File: src/rtl/act_lut_interp_pipe.sv
// Three-stage tanh/sigmoid unit: odd-symmetric half-table lookup with linear interpolation.
// Define ACT_LUT_SIGMOID_EN to honour in_func (sigmoid); otherwise the output is always tanh.
module act_lut_interp_pipe #(
    parameter int IN_W    = 8,
    parameter int IN_FRAC = 5,
    parameter int OUT_W   = 8,
    parameter int ADDR_W  = 4
) (
    input  logic                    clk,
    input  logic                    reset,
    input  logic                    in_valid,
    output logic                    in_ready,
    input  logic signed [IN_W-1:0]  in_x,
    input  logic                    in_func,
    output logic                    out_valid,
    input  logic                    out_ready,
    output logic signed [OUT_W-1:0] out_y,
    input  logic                    tbl_we,
    input  logic [ADDR_W:0]         tbl_addr,
    input  logic [OUT_W-2:0]        tbl_data
);
    localparam int FB    = IN_W - 1 - ADDR_W;
    localparam int DEPTH = (1 << ADDR_W) + 1;
    localparam int PW    = OUT_W + FB + 2;
    localparam int unused_in_frac = IN_FRAC;
    localparam logic [ADDR_W:0] MAX_ADDR = (ADDR_W+1)'(1 << ADDR_W);
    localparam logic [ADDR_W:0] ADDR_ONE = (ADDR_W+1)'(1);
    localparam logic signed [IN_W-1:0] MIN_X = {1'b1, {(IN_W-1){1'b0}}};
    localparam logic [IN_W-2:0] MAG_ONE = {{(IN_W-2){1'b0}}, 1'b1};
`ifdef ACT_LUT_SIGMOID_EN
    localparam logic signed [PW-1:0] SIG_BIAS = PW'(1 << (OUT_W-2));
`endif

    logic advance;

    logic [OUT_W-2:0] tbl [DEPTH];

    logic signed [IN_W-1:0] xs;
    logic [IN_W-2:0]        mag;

    logic              s1_valid;
    logic              s1_sign;
    logic [ADDR_W-1:0] s1_idx;
    logic [FB-1:0]     s1_frac;
    logic [ADDR_W:0]   rd_lo;
    logic [ADDR_W:0]   rd_hi;

    logic              s2_valid;
    logic              s2_sign;
    logic [FB-1:0]     s2_frac;
    logic [OUT_W-2:0]  s2_t0;
    logic [OUT_W-2:0]  s2_t1;

`ifdef ACT_LUT_SIGMOID_EN
    logic s1_func;
    logic s2_func;
`else
    logic unused_func;
    assign unused_func = in_func;
`endif

    logic signed [PW-1:0]   t0_ext;
    logic signed [PW-1:0]   t1_ext;
    logic signed [PW-1:0]   frac_ext;
    logic signed [PW-1:0]   diff;
    logic signed [PW-1:0]   prod;
    logic signed [PW-1:0]   interp;
    logic signed [PW-1:0]   signed_y;
    logic signed [PW-1:0]   res;
    logic [OUT_W-1:0]       y_next;
    logic [PW-OUT_W-1:0]    unused_res_hi;

    // Every stage moves together whenever the output slot is free or being drained.
    assign advance  = !out_valid || out_ready;
    assign in_ready = advance;

    // Table is write-only from the side port; out-of-range addresses are dropped.
    always_ff @(posedge clk) begin
        if (tbl_we && tbl_addr <= MAX_ADDR) begin
            tbl[tbl_addr] <= tbl_data;
        end
    end

    // Magnitude with saturation of the most negative input.
    always_comb begin
`ifdef ACT_LUT_SIGMOID_EN
        xs = in_func ? (in_x >>> 1) : in_x;
`else
        xs = in_x;
`endif
        if (xs == MIN_X) begin
            mag = '1;
        end else if (xs[IN_W-1]) begin
            mag = ~xs[IN_W-2:0] + MAG_ONE;
        end else begin
            mag = xs[IN_W-2:0];
        end
    end

    assign rd_lo = {1'b0, s1_idx};
    assign rd_hi = rd_lo + ADDR_ONE;

    // Interpolate on the magnitude, then restore sign and optionally remap to sigmoid.
    always_comb begin
        t0_ext   = $signed({{(PW-OUT_W+1){1'b0}}, s2_t0});
        t1_ext   = $signed({{(PW-OUT_W+1){1'b0}}, s2_t1});
        frac_ext = $signed({{(PW-FB){1'b0}}, s2_frac});
        diff     = t1_ext - t0_ext;
        prod     = diff * frac_ext;
        interp   = t0_ext + (prod >>> FB);
        signed_y = s2_sign ? -interp : interp;
`ifdef ACT_LUT_SIGMOID_EN
        res      = s2_func ? (SIG_BIAS + (signed_y >>> 1)) : signed_y;
`else
        res      = signed_y;
`endif
        y_next        = res[OUT_W-1:0];
        unused_res_hi = res[PW-1:OUT_W];
    end

    always_ff @(posedge clk or negedge reset) begin
        if (!reset) begin
            s1_valid  <= 1'b0;
            s1_sign   <= 1'b0;
            s1_idx    <= '0;
            s1_frac   <= '0;
            s2_valid  <= 1'b0;
            s2_sign   <= 1'b0;
            s2_frac   <= '0;
            s2_t0     <= '0;
            s2_t1     <= '0;
`ifdef ACT_LUT_SIGMOID_EN
            s1_func   <= 1'b0;
            s2_func   <= 1'b0;
`endif
            out_valid <= 1'b0;
            out_y     <= '0;
        end else if (advance) begin
            s1_valid <= in_valid;
            if (in_valid) begin
                s1_sign <= xs[IN_W-1];
                s1_idx  <= mag[IN_W-2 -: ADDR_W];
                s1_frac <= mag[FB-1:0];
`ifdef ACT_LUT_SIGMOID_EN
                s1_func <= in_func;
`endif
            end
            s2_valid <= s1_valid;
            if (s1_valid) begin
                s2_sign <= s1_sign;
                s2_frac <= s1_frac;
                s2_t0   <= tbl[rd_lo];
                s2_t1   <= tbl[rd_hi];
`ifdef ACT_LUT_SIGMOID_EN
                s2_func <= s1_func;
`endif
            end
            out_valid <= s2_valid;
            if (s2_valid) begin
                out_y <= y_next;
            end
        end
    end
endmodule

File: config.mk
export PLATFORM = asap7
export DESIGN_NAME = act_lut_interp_pipe
export DESIGN_NICKNAME = d
export VERILOG_FILES = /design/src/rtl/act_lut_interp_pipe.sv
export SDC_FILE = /design/constraint.sdc
export NUM_CORES = 1
export LEC_CHECK = 0
export ABC_AREA = 1
export BUFFER_PORTS_ARGS = -buffer_cell BUFx4_ASAP7_75t_R
export CORE_ASPECT_RATIO = 0.75
export CORE_MARGIN = 1
export CORE_UTILIZATION = 59
export CORNER = BC
export DETAILED_ROUTE_END_ITERATION = 8
export PLACE_DENSITY = 0.88
export RECOVER_POWER = 50
export SETUP_SLACK_MARGIN = 30.0
export SKIP_CTS_REPAIR_TIMING = 1
export SYNTH_ARGS = -nofsm -noshare
export SYNTH_HDL_FRONTEND = slang
export SYNTH_SLANG_ARGS = --single-unit
File: constraint.sdc
# times in ps, capacitances in fF
create_clock -name clk -period 606 [get_ports clk]
set_input_delay 0 -clock clk [delete_from_list [all_inputs] [get_ports clk]]
set_output_delay 0 -clock clk [all_outputs]
set_load 5 [all_outputs]
==> Yosys cells after proc, flatten, opt, wreduce, memory -nomap -nowiden <==
Memory sizes are Yosys's and may differ from the RTL's. A register that Yosys moved wholly into a read port is not among the register bits.
Index checks and enable logic that the tools add are counted.
{ "word_totals": {"out_inout_bits": 10, "n_memories": 1, "ramBits": 119, "input_bits": 26, "wordCells": 32, "ff_bits": 23} }
{ "mem_list": {"columns": ["memory", "words", "word_bits", "read_ports", "rd_ports_with_merged_regs", "write_ports", "line", "source"], "rows": [
  ["tbl", 17, 7, 2, 2, 1, "36", "logic [OUT_W-2:0] tbl [DEPTH];"]
]} }
{ "classes": {"eq_ne": 1, "reduce_logical": 8, "order_cmp": 1, "n_mux": 5, "bitwise_logic": 1, "n_mul": 1, "n_addsub": 5} }
{ "ops": {"columns": ["operator", "count"], "rows": [
  ["$mux 7", 2],
  ["$mul 8x4->11", 1],
  ["$add 8x8->8", 1],
  ["$eq 8x8->1 const B", 1],
  ["$mux 8", 1],
  ["$neg 8->8", 1],
  ["$sub 7x7->8", 1],
  ["$add 7x1->7 const B", 1],
  ["$not 7->7", 1],
  ["$reduce_and 2->1", 3],
  ["$add 4x1->5 const B", 1],
  ["$le 5x5->1 const B", 1],
  ["$logic_not 1->1", 3],
  ["$mux 1", 2],
  ["$logic_and 1x1->1", 1],
  ["$logic_or 1x1->1", 1]
]} }

==> Depth between registers and ports, before layout <==
Gate-level depths: netlist (run 1).
{ "logic_depth": {"word_depth": 5, "mapped_depth": 28, "ltp_nobuf": 28} }

==> Worst setup path before layout (run 1) <==
Ideal clock, no wire load.
{ "synth_timing": {"kind": "register -> register", "from": "reg s2_t0[0], read port of tbl", "to": "reg out_y[6]", "setup_ps": 15.3, "arrival_time_ps": 559.6, "setup_slack_ps": 31.1, "stages_incl_launch_ff": 23, "period_less_slack_ps": 574.9, "required_ps": 590.7, "path_buffers": 0, "cell_sequence": "DFFASRHQNx1 -> INVx2 -> NAND2x2 -> INVx1 -> FAx1 -> XOR2x2 -> NOR2x2 -> XOR2x2 -> FAx1 -> INVx1 -> FAx1 -> INVx1 -> FAx1 -> INVx1 -> FAx1 -> FAx1 -> FAx1 -> FAx1 -> AO21x1 -> INVx1 -> AOI21x1 -> XOR2x1 -> OAI21x1"} }
{ "synth_via": {"elab_chain_len": 5} }
{ "synth_rtl": {"columns": ["element", "line", "source"], "rows": [
  ["start, declared", "51", "logic [OUT_W-2:0] s2_t0;"],
  ["$sub 7x7->8", "108", "diff = t1_ext - t0_ext;"],
  ["$mul 8x4->11", "109", "prod = diff * frac_ext;"],
  ["$add 8x8->8 (*)", "110", "interp = t0_ext + (prod >>> FB);"],
  ["$neg 8->8", "111", "signed_y = s2_sign ? -interp : interp;"],
  ["$mux 8 (*)", "111", null],
  ["end signal, assigned", "160", "out_y <= y_next;"],
  ["end, declared", "17", "output logic signed [OUT_W-1:0] out_y,"]
]} }
Mark *: on every way between the ends. The rest lies on a longest branch, timed or not.
A chain may end at the register's enable or synchronous reset.

==> Worst setup path in the final report (run 1) <==
Ends and elaborated chain as after synthesis.

==> results.py, run 1 <==
metrics = {
    "detailed_routing": {
        "wl_m3_mm": 1.55,
        "wl_per_cell_um": 2.33,
        "drt-initial-drc-count": 288,
        "routedLengthm2_mm": 1.17,
        "wirelength_mm": 3.33,
        "m4_length_um": 559,
        "ant_nets": 0,
        "vias": 11170,
        "firstDrtPassIters": 4,
        "drc": 0,
        "drt-vias-per-instance": 7.83,
    },
    "critical_path": {
        "critPathCaptureType": "flop",
        "r2r_cells": 23,
        "crit_required_ps": 653,
        "path_max_fanout": 4,
        "cp_slowest_cell": "FAx1",
        "path_common_cell": "FAx1",
        "criticalPathCategory": "flop to flop",
        "crit_chain": "INVx2, NAND2x2, INVx2, FAx1, INVx1, NOR2x1, XOR2x2, AND2x4, INVx1, OA211x2, FAx1, INVx1, FAx1, INVx1, FAx1, FAx1, FAx1, FAx1, AO21x1, INVx2, AOI21x1, XOR2x1, OAI21x1",
        "worstSetupStartpointType": "flop",
        "slowest_delay_ps": 51,
        "critical_path_arrival_ps": 613,
    },
    "pwr": {
        "swShare_pct": 44.8,
        "p_seq_share_pct": 19.5,
        "p_leak_uw": 0.0932,
        "finalPower_uw": 3300,
        "power.density_nw_per_um2": 20100,
        "p_sw_uw": 1480,
        "p_clk_share_pct": 13.0,
        "internal_power_uw": 1820,
        "vdd_drop_max_mv": 9.04,
        "power.share.combinational_pct": 67.5,
    },
    "logic_synthesis": {
        "avgSynthCellArea_um2": 0.124,
        "synthArstFlopShare_pct": 23.7,
        "ys_seq_area_share_pct": 33.1,
        "synth_area_um2": 147,
        "synth_top_area_share_pct": 23.6,
        "synth_ff_type": "DFFHQNx1",
        "synth_top_cell_by_area": "DFFHQNx1",
        "yosys_warnings": 1,
        "synth_area_leaders": "DFFHQNx1 (24%), NOR2x1 (10%), AO21x1 (9.6%)",
        "synthTopCellsByCount": "INVx1 (176), NOR2x1 (176), AO21x1 (161)",
        "syn_inst": 1189,
        "ys_ff_latch": 156,
        "yosysUniqueCellTypes": 45,
    },
    "clock_network": {
        "path_clk_slew_ps": 13,
        "cts-root-buf": "BUFx4",
        "cts_tree": "built",
        "clk_latency_ps": 65,
        "clock-sinks": 156,
        "cts_buffer_depth": 2,
        "cts-htree-levels": 4,
        "cts_inserted_buffers": 17,
    },
    "place": {
        "numPortBuffers": 34,
        "hpwlAfterDp_mm": 2.27,
        "routabilityCongestion": 0.642,
    },
    "sta": {
        "finClkSkew_ps": 5.17,
        "tns_ps": 0,
        "slew_viol_final": 0,
        "rsz0062_at_grt": "yes",
        "fin_crit_ps": 565,
        "tightest_slew_ps": 179,
        "fmax_ghz": 1.77,
        "finalSetupViolations": 0,
        "report.final.hold_viol_count": 0,
        "relSlewSlack_pct": 44.2,
        "fin_crit_sh_pct": 93.3,
    },
    "grt": {
        "grt_overflow": 0,
        "grt_pass1_wl_mm": 4.87,
        "grt_pass1_vias": 9446,
        "grt_usage_pct": 12.0,
        "grt_max_degree": 43,
    },
    "die": {
        "die-area_um2": 317,
        "die_x_um": 20.2,
        "ioPinCount": 36,
        "core_um2": 246,
        "start_util_pct": 60.0,
        "fp.dieH_um": 15.7,
        "row_count": 50,
    },
    "cells_and_area": {
        "diodes": 0,
        "final_layout_size_suffix_gt1_share_pct": 23.2,
        "areaGrowthSynthToFinish_pct": 11.2,
        "fin_nets": 1351,
    },
    "job": {
        "drv_cap": 0,
    },
    "worst_hold_path": {
        "hold_depth": 5,
        "min_path_type": "input port to flop",
    },
    "outcome": {
        "outcome": "completed",
    },
}
## flip-flops by register name, summed over array words and instances, names as in the netlist
name and count:
s2_t1 7, s2_frac 3, tbl 119, s1_idx 4, s2_valid 1, s1_sign 1, s1_frac 3, out_valid 1
s2_sign 1, s2_t0 7, s1_valid 1, out_y 8
## power by group through the flow
stage	sequential (uW)	combinational, uW	clock [uW]
final	643	2230	429
after global routing	648	2310	438
after CTS	642	2090	427
after detailed placement	652	2090	0
after global placement	651	2060	0
after floorplan	617	1940	0
## cell usage in the layout (no fill, tap or decap), types with 14 or more instances in the layout
cell type / count
NOR2x1: 176
INVx1: 174
AO21x1: 161
DFFHQNx1: 119
BUFx2: 75
NAND2x1: 66
OAI21x1: 54
OA21x2: 52
AOI21x1: 40
DFFASRHQNx1: 37
TIEHIx1: 37
BUFx4: 35
AO22x1: 33
AO221x1: 33
AOI22x1: 32
BUFx3: 23
XOR2x2: 21
AND3x1: 16
BUFx10: 16
AND2x2: 14
## cell type report
class / instances / area [um2]
multi-input combinational: 784 / 85.0
tap: 100 / 2.92
inverter: 187 / 8.54
sequential: 156 / 48.7
clock inverter: 5 / 0.423
fill: 1130 / 81.9
clock buffer: 26 / 5.69
tie: 37 / 1.62
timing repair buffer: 131 / 10.9
## metal layers
layer,GRT usage [%],share of wire [%]
M2,30.4,35
M3,22.0,47
M4,4.63,17
M5,1.82,1.2
M6,0,0.030
M7,0,0
## final timing paths
check | start | to | slack, ps
max in group asynchronous | reset | s2_t1[4]$_DFFE_PN0P_ | 565
min in group asynchronous | reset | s1_idx[3]$_DFFE_PN0P_ | 4
worst min register to register | s1_valid$_DFFE_PN0P_ | s1_valid$_DFFE_PN0P_ | 40
worst min-delay path | tbl_data[2] | tbl[10][2]$_DFFE_PP_ | 2
worst max register to register | s2_t0[0]$_DFFE_PN0P_ | out_y[6]$_DFFE_PN0P_ | 41
worst max-delay path | s2_t0[0]$_DFFE_PN0P_ | out_y[6]$_DFFE_PN0P_ | 41
## worst max-delay path, delay by kind of cell, from the launching register on
family                   cells  cell delay, ps
AO/OA/AOI/OAI                4              72
adder cells (fa/ha/maj)      7             245
flip-flops                   1              46
XOR/XNOR                     2              51
buffers and inverters        7              85
AND/OR/NAND/NOR              3              45
## stage by stage
step                      instance area, um2  util, %  worst slack [ps]  hold WS (ps)  cells
after floorplan                          149        -              31.1         -16.9   1225
after global placement                   151     61.5              30.1          13.3   1309
after detailed placement                 151     61.5              16.6          14.4   1309
after CTS                                157     64.0              14.5         -52.6   1340
after global routing                     164     66.7              21.2         0.467   1426
final                                    164     66.7              40.9          1.90   1426
## cells by family (layout without fill, tap and decap cells)
group                      Yosys count  after routing  share of synthesized area, %
AOI/OAI and AO/OA                  432            432                          32.8
xor gates and xnor gates            35             35                          3.85
adders and majority gates           12             12                          1.61
buffers and inverters              248            349                          9.22
DFF                                156            156                          33.1
other                                1             37                        0.0297
and+or+nand+nor                    305            305                          19.4
(Power assumes the default switching activity.)
==> inputs of run 2 (changes only) <==
--- a/config.mk
+++ b/config.mk
@@ -11,6 +11,7 @@
 export CORE_MARGIN = 1
 export CORE_UTILIZATION = 59
 export CORNER = BC
+export CTS_BUF_LIST = BUFx16f_ASAP7_75t_R
 export DETAILED_ROUTE_END_ITERATION = 8
 export PLACE_DENSITY = 0.88
 export RECOVER_POWER = 50
==> run 2 against run 1 <==
- the flow now finishes with violations (negative hold slack)
- hold slack got worse by 2.9 ps
- via count decreased by 1.9%
- sequential cell count is the same
- combinational power hardly changed
- power rose by 1.3%
- sequential power barely moved
- clock skew increased by 1.7 ps
- first-iteration DRC count increased by 26%
- critical path depth decreased by 2
- largest power group unchanged
==> results.py, run 2 (synthesis results as in run 1) <==
metrics = {
    "outcome": {
        "outcome": "finished, violations left",
        "violations": "negative hold slack",
    },
    "die": {
        "ioPinCount": 36,
        "die-area_um2": 317,
        "core_um2": 246,
        "fp.dieH_um": 15.7,
        "die_x_um": 20.2,
        "row_count": 50,
        "start_util_pct": 60.0,
    },
    "clock_network": {
        "cts-htree-levels": 4,
        "cts_inserted_buffers": 17,
        "clock-sinks": 156,
        "path_clk_slew_ps": 11,
        "cts_buffer_depth": 2,
        "cts-root-buf": "BUFx16f",
        "cts_tree": "built",
        "clk_latency_ps": 49,
    },
    "cells_and_area": {
        "seq_area_um2": 48.7,
        "top_register": "tbl",
        "final_common_cell": "NOR2x1",
        "reg.largest.list": "tbl x119, out_y x8",
        "largest_register_ff_count": 119,
        "fillers": 1154,
        "multi_input_area_um2": 85.0,
        "diodes": 0,
        "layout_common_cells": "NOR2x1 (176), INVx1 (175), AO21x1 (161)",
        "final_layout_size_suffix_gt1_share_pct": 20.8,
        "areaGrowthSynthToFinish_pct": 10.0,
        "fin_nets": 1312,
    },
    "detailed_routing": {
        "vias": 10960,
        "drc": 0,
        "ant_nets": 0,
        "drt-initial-drc-count": 364,
        "drt-vias-per-instance": 7.90,
        "wirelength_mm": 3.29,
        "firstDrtPassIters": 4,
        "wl_per_cell_um": 2.37,
    },
    "sta": {
        "slew_viol_final": 0,
        "finalSetupViolations": 0,
        "tns_ps": 0,
        "report.final.hold_viol_count": 1,
        "worst_hold_slack_ps": -0.957,
        "finClkSkew_ps": 6.90,
        "fmax_ghz": 1.78,
        "rsz0062_at_grt": "yes",
        "fin_crit_ps": 563,
        "layout_setup_ws_ps": 43.5,
        "tightest_slew_ps": 177,
        "fin_crit_sh_pct": 92.8,
        "relSlewSlack_pct": 44.7,
    },
    "pwr": {
        "vdd_drop_max_mv": 9.22,
        "power.density_nw_per_um2": 20600,
        "p_leak_uw": 0.0927,
    },
    "worst_hold_path": {
        "min_path_type": "input port to asynchronous set/reset pin",
    },
    "critical_path": {
        "worstSetupStartpointType": "flop",
        "criticalPathCategory": "flop to flop",
        "path_max_fanout": 6,
        "critPathCaptureType": "flop",
        "crit_required_ps": 637,
        "critical_path_arrival_ps": 594,
    },
    "place": {
        "routabilityCongestion": 0.642,
        "dp_slack_ps": 16.6,
        "hpwlAfterDp_mm": 2.27,
        "numPortBuffers": 34,
    },
    "grt": {
        "grt_usage_pct": 12.2,
        "grt_max_degree": 43,
        "grt_pass1_vias": 9521,
        "grt_pass1_wl_mm": 4.92,
        "grt_overflow": 0,
    },
    "job": {
        "drv_cap": 0,
    },
}
-- run 2: cell types whose count changed in the layout (fill, tap and decap cells not counted) --
| cell | delta |
|---|---|
| BUFx10 | -16 |
| BUFx2 | -40 |
| INVx1 | +1 |
| BUFx4f | -2 |
| BUFx12 | -3 |
| INVx2 | +5 |
| BUFx4 | -1 |
| BUFx24 | -3 |
| BUFx16f | +20 |
-- run 2: layout make-up --
class,count,area share (%)
Multi-Input combinational cell,784,52.5
Sequential cell,156,30.1
Inverter,187,5.27
Timing Repair Buffer,92,4.96
Clock buffer,20,3.96
Tap cell,100,1.80
Tie cell,37,0.999
Clock inverter,11,0.468
-- run 2: per-layer routing --
layer  part of all wire (%)  up-vias  global-route usage (%)  wire [um]
M1                        -     4072                       -          -
M2                       35     5874                    30.8       1160
M3                       46      949                    22.7       1520
M4                       17       63                    4.61        556
M5                      1.1        2                    1.60         37
M6                     0.12        0                       0          4
M7                        0        -                       0          0
-- run 2: stage by stage --
| stage | util, % | hold slack, ps | power (uW) | std cells | cell area (um2) |
|---|---|---|---|---|---|
| after floorplan | - | -16.9 | 2550 | 1225 | 149 |
| after global placement | 61.5 | 13.3 | 2710 | 1309 | 151 |
| after detailed placement | 61.5 | 14.4 | 2740 | 1309 | 151 |
| after CTS | 64.4 | -36.0 | 3230 | 1340 | 158 |
| after global routing | 65.9 | 0.777 | 3440 | 1387 | 162 |
| final | 65.9 | -0.957 | 3340 | 1387 | 162 |
-- run 2: final timing paths --
path	from	to	depth (start not counted)	slack [ps]
max	s2_t0[1]$_DFFE_PN0P_	out_y[6]$_DFFE_PN0P_	21	43
min	reset	s1_idx[3]$_DFFE_PN0P_	3	-1
max reg2reg	s2_t0[1]$_DFFE_PN0P_	out_y[6]$_DFFE_PN0P_	21	43
min reg2reg	s1_valid$_DFFE_PN0P_	s1_valid$_DFFE_PN0P_	1	39
max in group asynchronous	reset	s2_t1[0]$_DFFE_PN0P_	3	572
min in group clk	in_valid	s1_sign$_DFFE_PN0P_	4	0.4
-- run 2: where the power goes --
| group | switching, uW | internal (uW) | leakage [uW] | total, uW |
|---|---|---|---|---|
| combinational | 1210 | 1000 | 0.0628 | 2210 |
| clock | 179 | 308 | 0.00701 | 487 |
| sequential | 107 | 539 | 0.0229 | 646 |
| total | 1490 | 1850 | 0.0927 | 3340 |
-- run 2: worst max-delay path: stages, from the launching register on --
cell	delay, ps
DFFASRHQNx1	57
INVx3	20
FAx1	37
INVx1	14
NOR2x1	16
XOR2x2	30
AND2x4	16
INVx1	5
OA211x2	27
FAx1	21
INVx1	17
FAx1	52
INVx1	19
FAx1	30
FAx1	33
FAx1	26
FAx1	48
AO21x1	24
INVx2	8
AOI21x1	11
XOR2x1	21
OAI21x1	9
==> inputs of run 3 (changes only) <==
--- a/config.mk
+++ b/config.mk
@@ -9,11 +9,11 @@
 export BUFFER_PORTS_ARGS = -buffer_cell BUFx4_ASAP7_75t_R
 export CORE_ASPECT_RATIO = 0.75
 export CORE_MARGIN = 1
-export CORE_UTILIZATION = 59
+export CORE_UTILIZATION = 47
 export CORNER = BC
 export CTS_BUF_LIST = BUFx16f_ASAP7_75t_R
 export DETAILED_ROUTE_END_ITERATION = 8
-export PLACE_DENSITY = 0.88
+export PLACE_DENSITY = 0.75
 export RECOVER_POWER = 50
 export SETUP_SLACK_MARGIN = 30.0
 export SKIP_CTS_REPAIR_TIMING = 1
==> constraint.sdc (replaced) <==
# times in ps, capacitances in fF
create_clock -name clk -period 606 [get_ports clk]
set_input_delay 90.9 -clock clk [delete_from_list [all_inputs] [get_ports clk]]
set_output_delay 90.9 -clock clk [all_outputs]
set_load 5 [all_outputs]
==> run 3 against run 2 <==
- the run now ends clean
- non-clock buffer count down 35
- maximum frequency down 0.57%
- count of clock-buffer cells in the layout unchanged
- hold slack better by 40 ps
- clock skew down 0.23 ps
- global-route usage down 2.3 points
- cell area down 1.1%
- critical endpoint unchanged
==> results.py, run 3 (synthesis results as in run 1) <==
metrics = {
    "die": {
        "fp.dieH_um": 17.3,
        "row_count": 56,
        "ioPinCount": 36,
        "start_util_pct": 47.7,
        "die_x_um": 22.4,
        "die-area_um2": 389,
        "core_um2": 309,
    },
    "cells_and_area": {
        "areaGrowthSynthToFinish_pct": 8.82,
        "top_register": "tbl",
        "seq_area_um2": 48.7,
        "diodes": 0,
        "fillers": 1522,
        "stdcell_area_um2": 160,
        "reg.largest.list": "tbl x119, out_y x8",
        "largest_register_ff_count": 119,
        "layout_common_cells": "NOR2x1 (175), INVx1 (173), AO21x1 (161)",
        "fin_nets": 1277,
        "final_common_cell": "NOR2x1",
        "multi_input_area_um2": 85.1,
        "final_layout_size_suffix_gt1_share_pct": 18.9,
    },
    "grt": {
        "grt_overflow": 0,
        "grt_max_degree": 43,
        "grt_usage_pct": 9.88,
        "grt_pass1_wl_mm": 4.87,
        "grt_pass1_vias": 9037,
    },
    "pwr": {
        "p_leak_uw": 0.0912,
        "power.density_nw_per_um2": 20800,
        "finalPower_uw": 3340,
        "vdd_drop_max_mv": 9.01,
    },
    "detailed_routing": {
        "wl_per_cell_um": 2.31,
        "ant_nets": 0,
        "m4_length_um": 491,
        "drc": 0,
        "wirelength_mm": 3.16,
        "drt-vias-per-instance": 7.75,
        "firstDrtPassIters": 6,
        "vias": 10579,
        "wl_m3_mm": 1.35,
        "routedLengthm2_mm": 1.28,
        "drt-initial-drc-count": 285,
    },
    "sta": {
        "layout_setup_ws_ps": 40.2,
        "rsz0062_at_grt": "yes",
        "finalSetupViolations": 0,
        "relSlewSlack_pct": 43.5,
        "fin_crit_sh_pct": 93.4,
        "fmax_ghz": 1.77,
        "finClkSkew_ps": 6.67,
        "report.final.hold_viol_count": 0,
        "slew_viol_final": 0,
        "tns_ps": 0,
        "fin_crit_ps": 566,
        "worst_hold_slack_ps": 38.6,
        "tightest_slew_ps": 181,
    },
    "clock_network": {
        "cts-htree-levels": 4,
        "cts_tree": "built",
        "cts_buffer_depth": 2,
        "path_clk_slew_ps": 11,
        "clk_latency_ps": 51,
        "clock-sinks": 156,
        "cts_inserted_buffers": 17,
        "cts-root-buf": "BUFx16f",
    },
    "place": {
        "hpwlAfterDp_mm": 2.30,
        "routabilityCongestion": 0.605,
        "dp_slack_ps": 19.2,
        "place_area_um2": 152,
        "numPortBuffers": 34,
    },
    "worst_hold_path": {
        "min_path_type": "flop to flop",
        "hold_depth": 1,
    },
    "critical_path": {
        "path_max_fanout": 4,
        "critical_path_arrival_ps": 598,
        "worstSetupStartpointType": "flop",
        "crit_required_ps": 638,
        "r2r_cells": 22,
        "criticalPathCategory": "flop to flop",
        "critPathCaptureType": "flop",
    },
    "job": {
        "drv_cap": 0,
    },
    "outcome": {
        "outcome": "completed",
    },
}
-- run 3: changes by cell type in the layout (fill, tap and decap cells not counted), sizes merged --
cell     change
BUF         -35
CKINVDC      +1
-- run 3: final cells by class --
class	instances	area share, %
clock buffers	20	4.00
clock inverters	12	0.737
inverters	187	5.34
multi-input cells	784	53.1
flip-flops and latches	156	30.4
well taps	112	2.04
tie cells	37	1.01
repair buffers	57	3.40
-- run 3: stage by stage --
step,util [%],std cells
6_report,51.9,1365
3_3_place_gp,49.1,1321
3_5_place_dp,49.1,1321
5_1_grt,51.9,1365
2_1_floorplan,-,1225
4_1_cts,51.5,1353
-- run 3: final timing paths --
| kind | from | endpoint | slack, ps |
|---|---|---|---|
| max reg2reg | s2_t0[0]$_DFFE_PN0P_ | out_y[6]$_DFFE_PN0P_ | 40 |
| min | out_y[1]$_DFFE_PN0P_ | out_y[1]$_DFFE_PN0P_ | 39 |
| min in group asynchronous | reset | s1_idx[3]$_DFFE_PN0P_ | 61 |
| max | s2_t0[0]$_DFFE_PN0P_ | out_y[6]$_DFFE_PN0P_ | 40 |
| max in group asynchronous | reset | s2_t1[6]$_DFFE_PN0P_ | 512 |
| min reg2reg | out_y[1]$_DFFE_PN0P_ | out_y[1]$_DFFE_PN0P_ | 39 |
-- run 3: critical path, stage by stage, from the launching register on --
cell and delay (ps):
DFFASRHQNx1 45, INVx2 10, NAND2x2 14, INVx2 11, FAx1 22, XOR2x2 34
NOR2x2 14, XOR2x2 33, FAx1 30, INVx1 12, FAx1 20, INVx1 17
FAx1 54, INVx1 19, FAx1 25, FAx1 30, FAx1 25, FAx1 52
AO21x1 25, INVx2 8, AOI21x1 11, XOR2x1 21, OAI21x1 10
-- run 3: metal layers --
layer	GRT usage [%]	part of all wire (%)
M2	26.6	41
M3	17.1	43
M4	3.70	16
M5	1.36	1.0
M6	0	0
M7	0	0
-- run 3: power breakdown --
group	leakage, uW	internal (uW)	switching (uW)
Sequential	0.0229	539	111
Combinational	0.0612	996	1200
Clock	0.00722	311	186
Total	0.0912	1850	1490
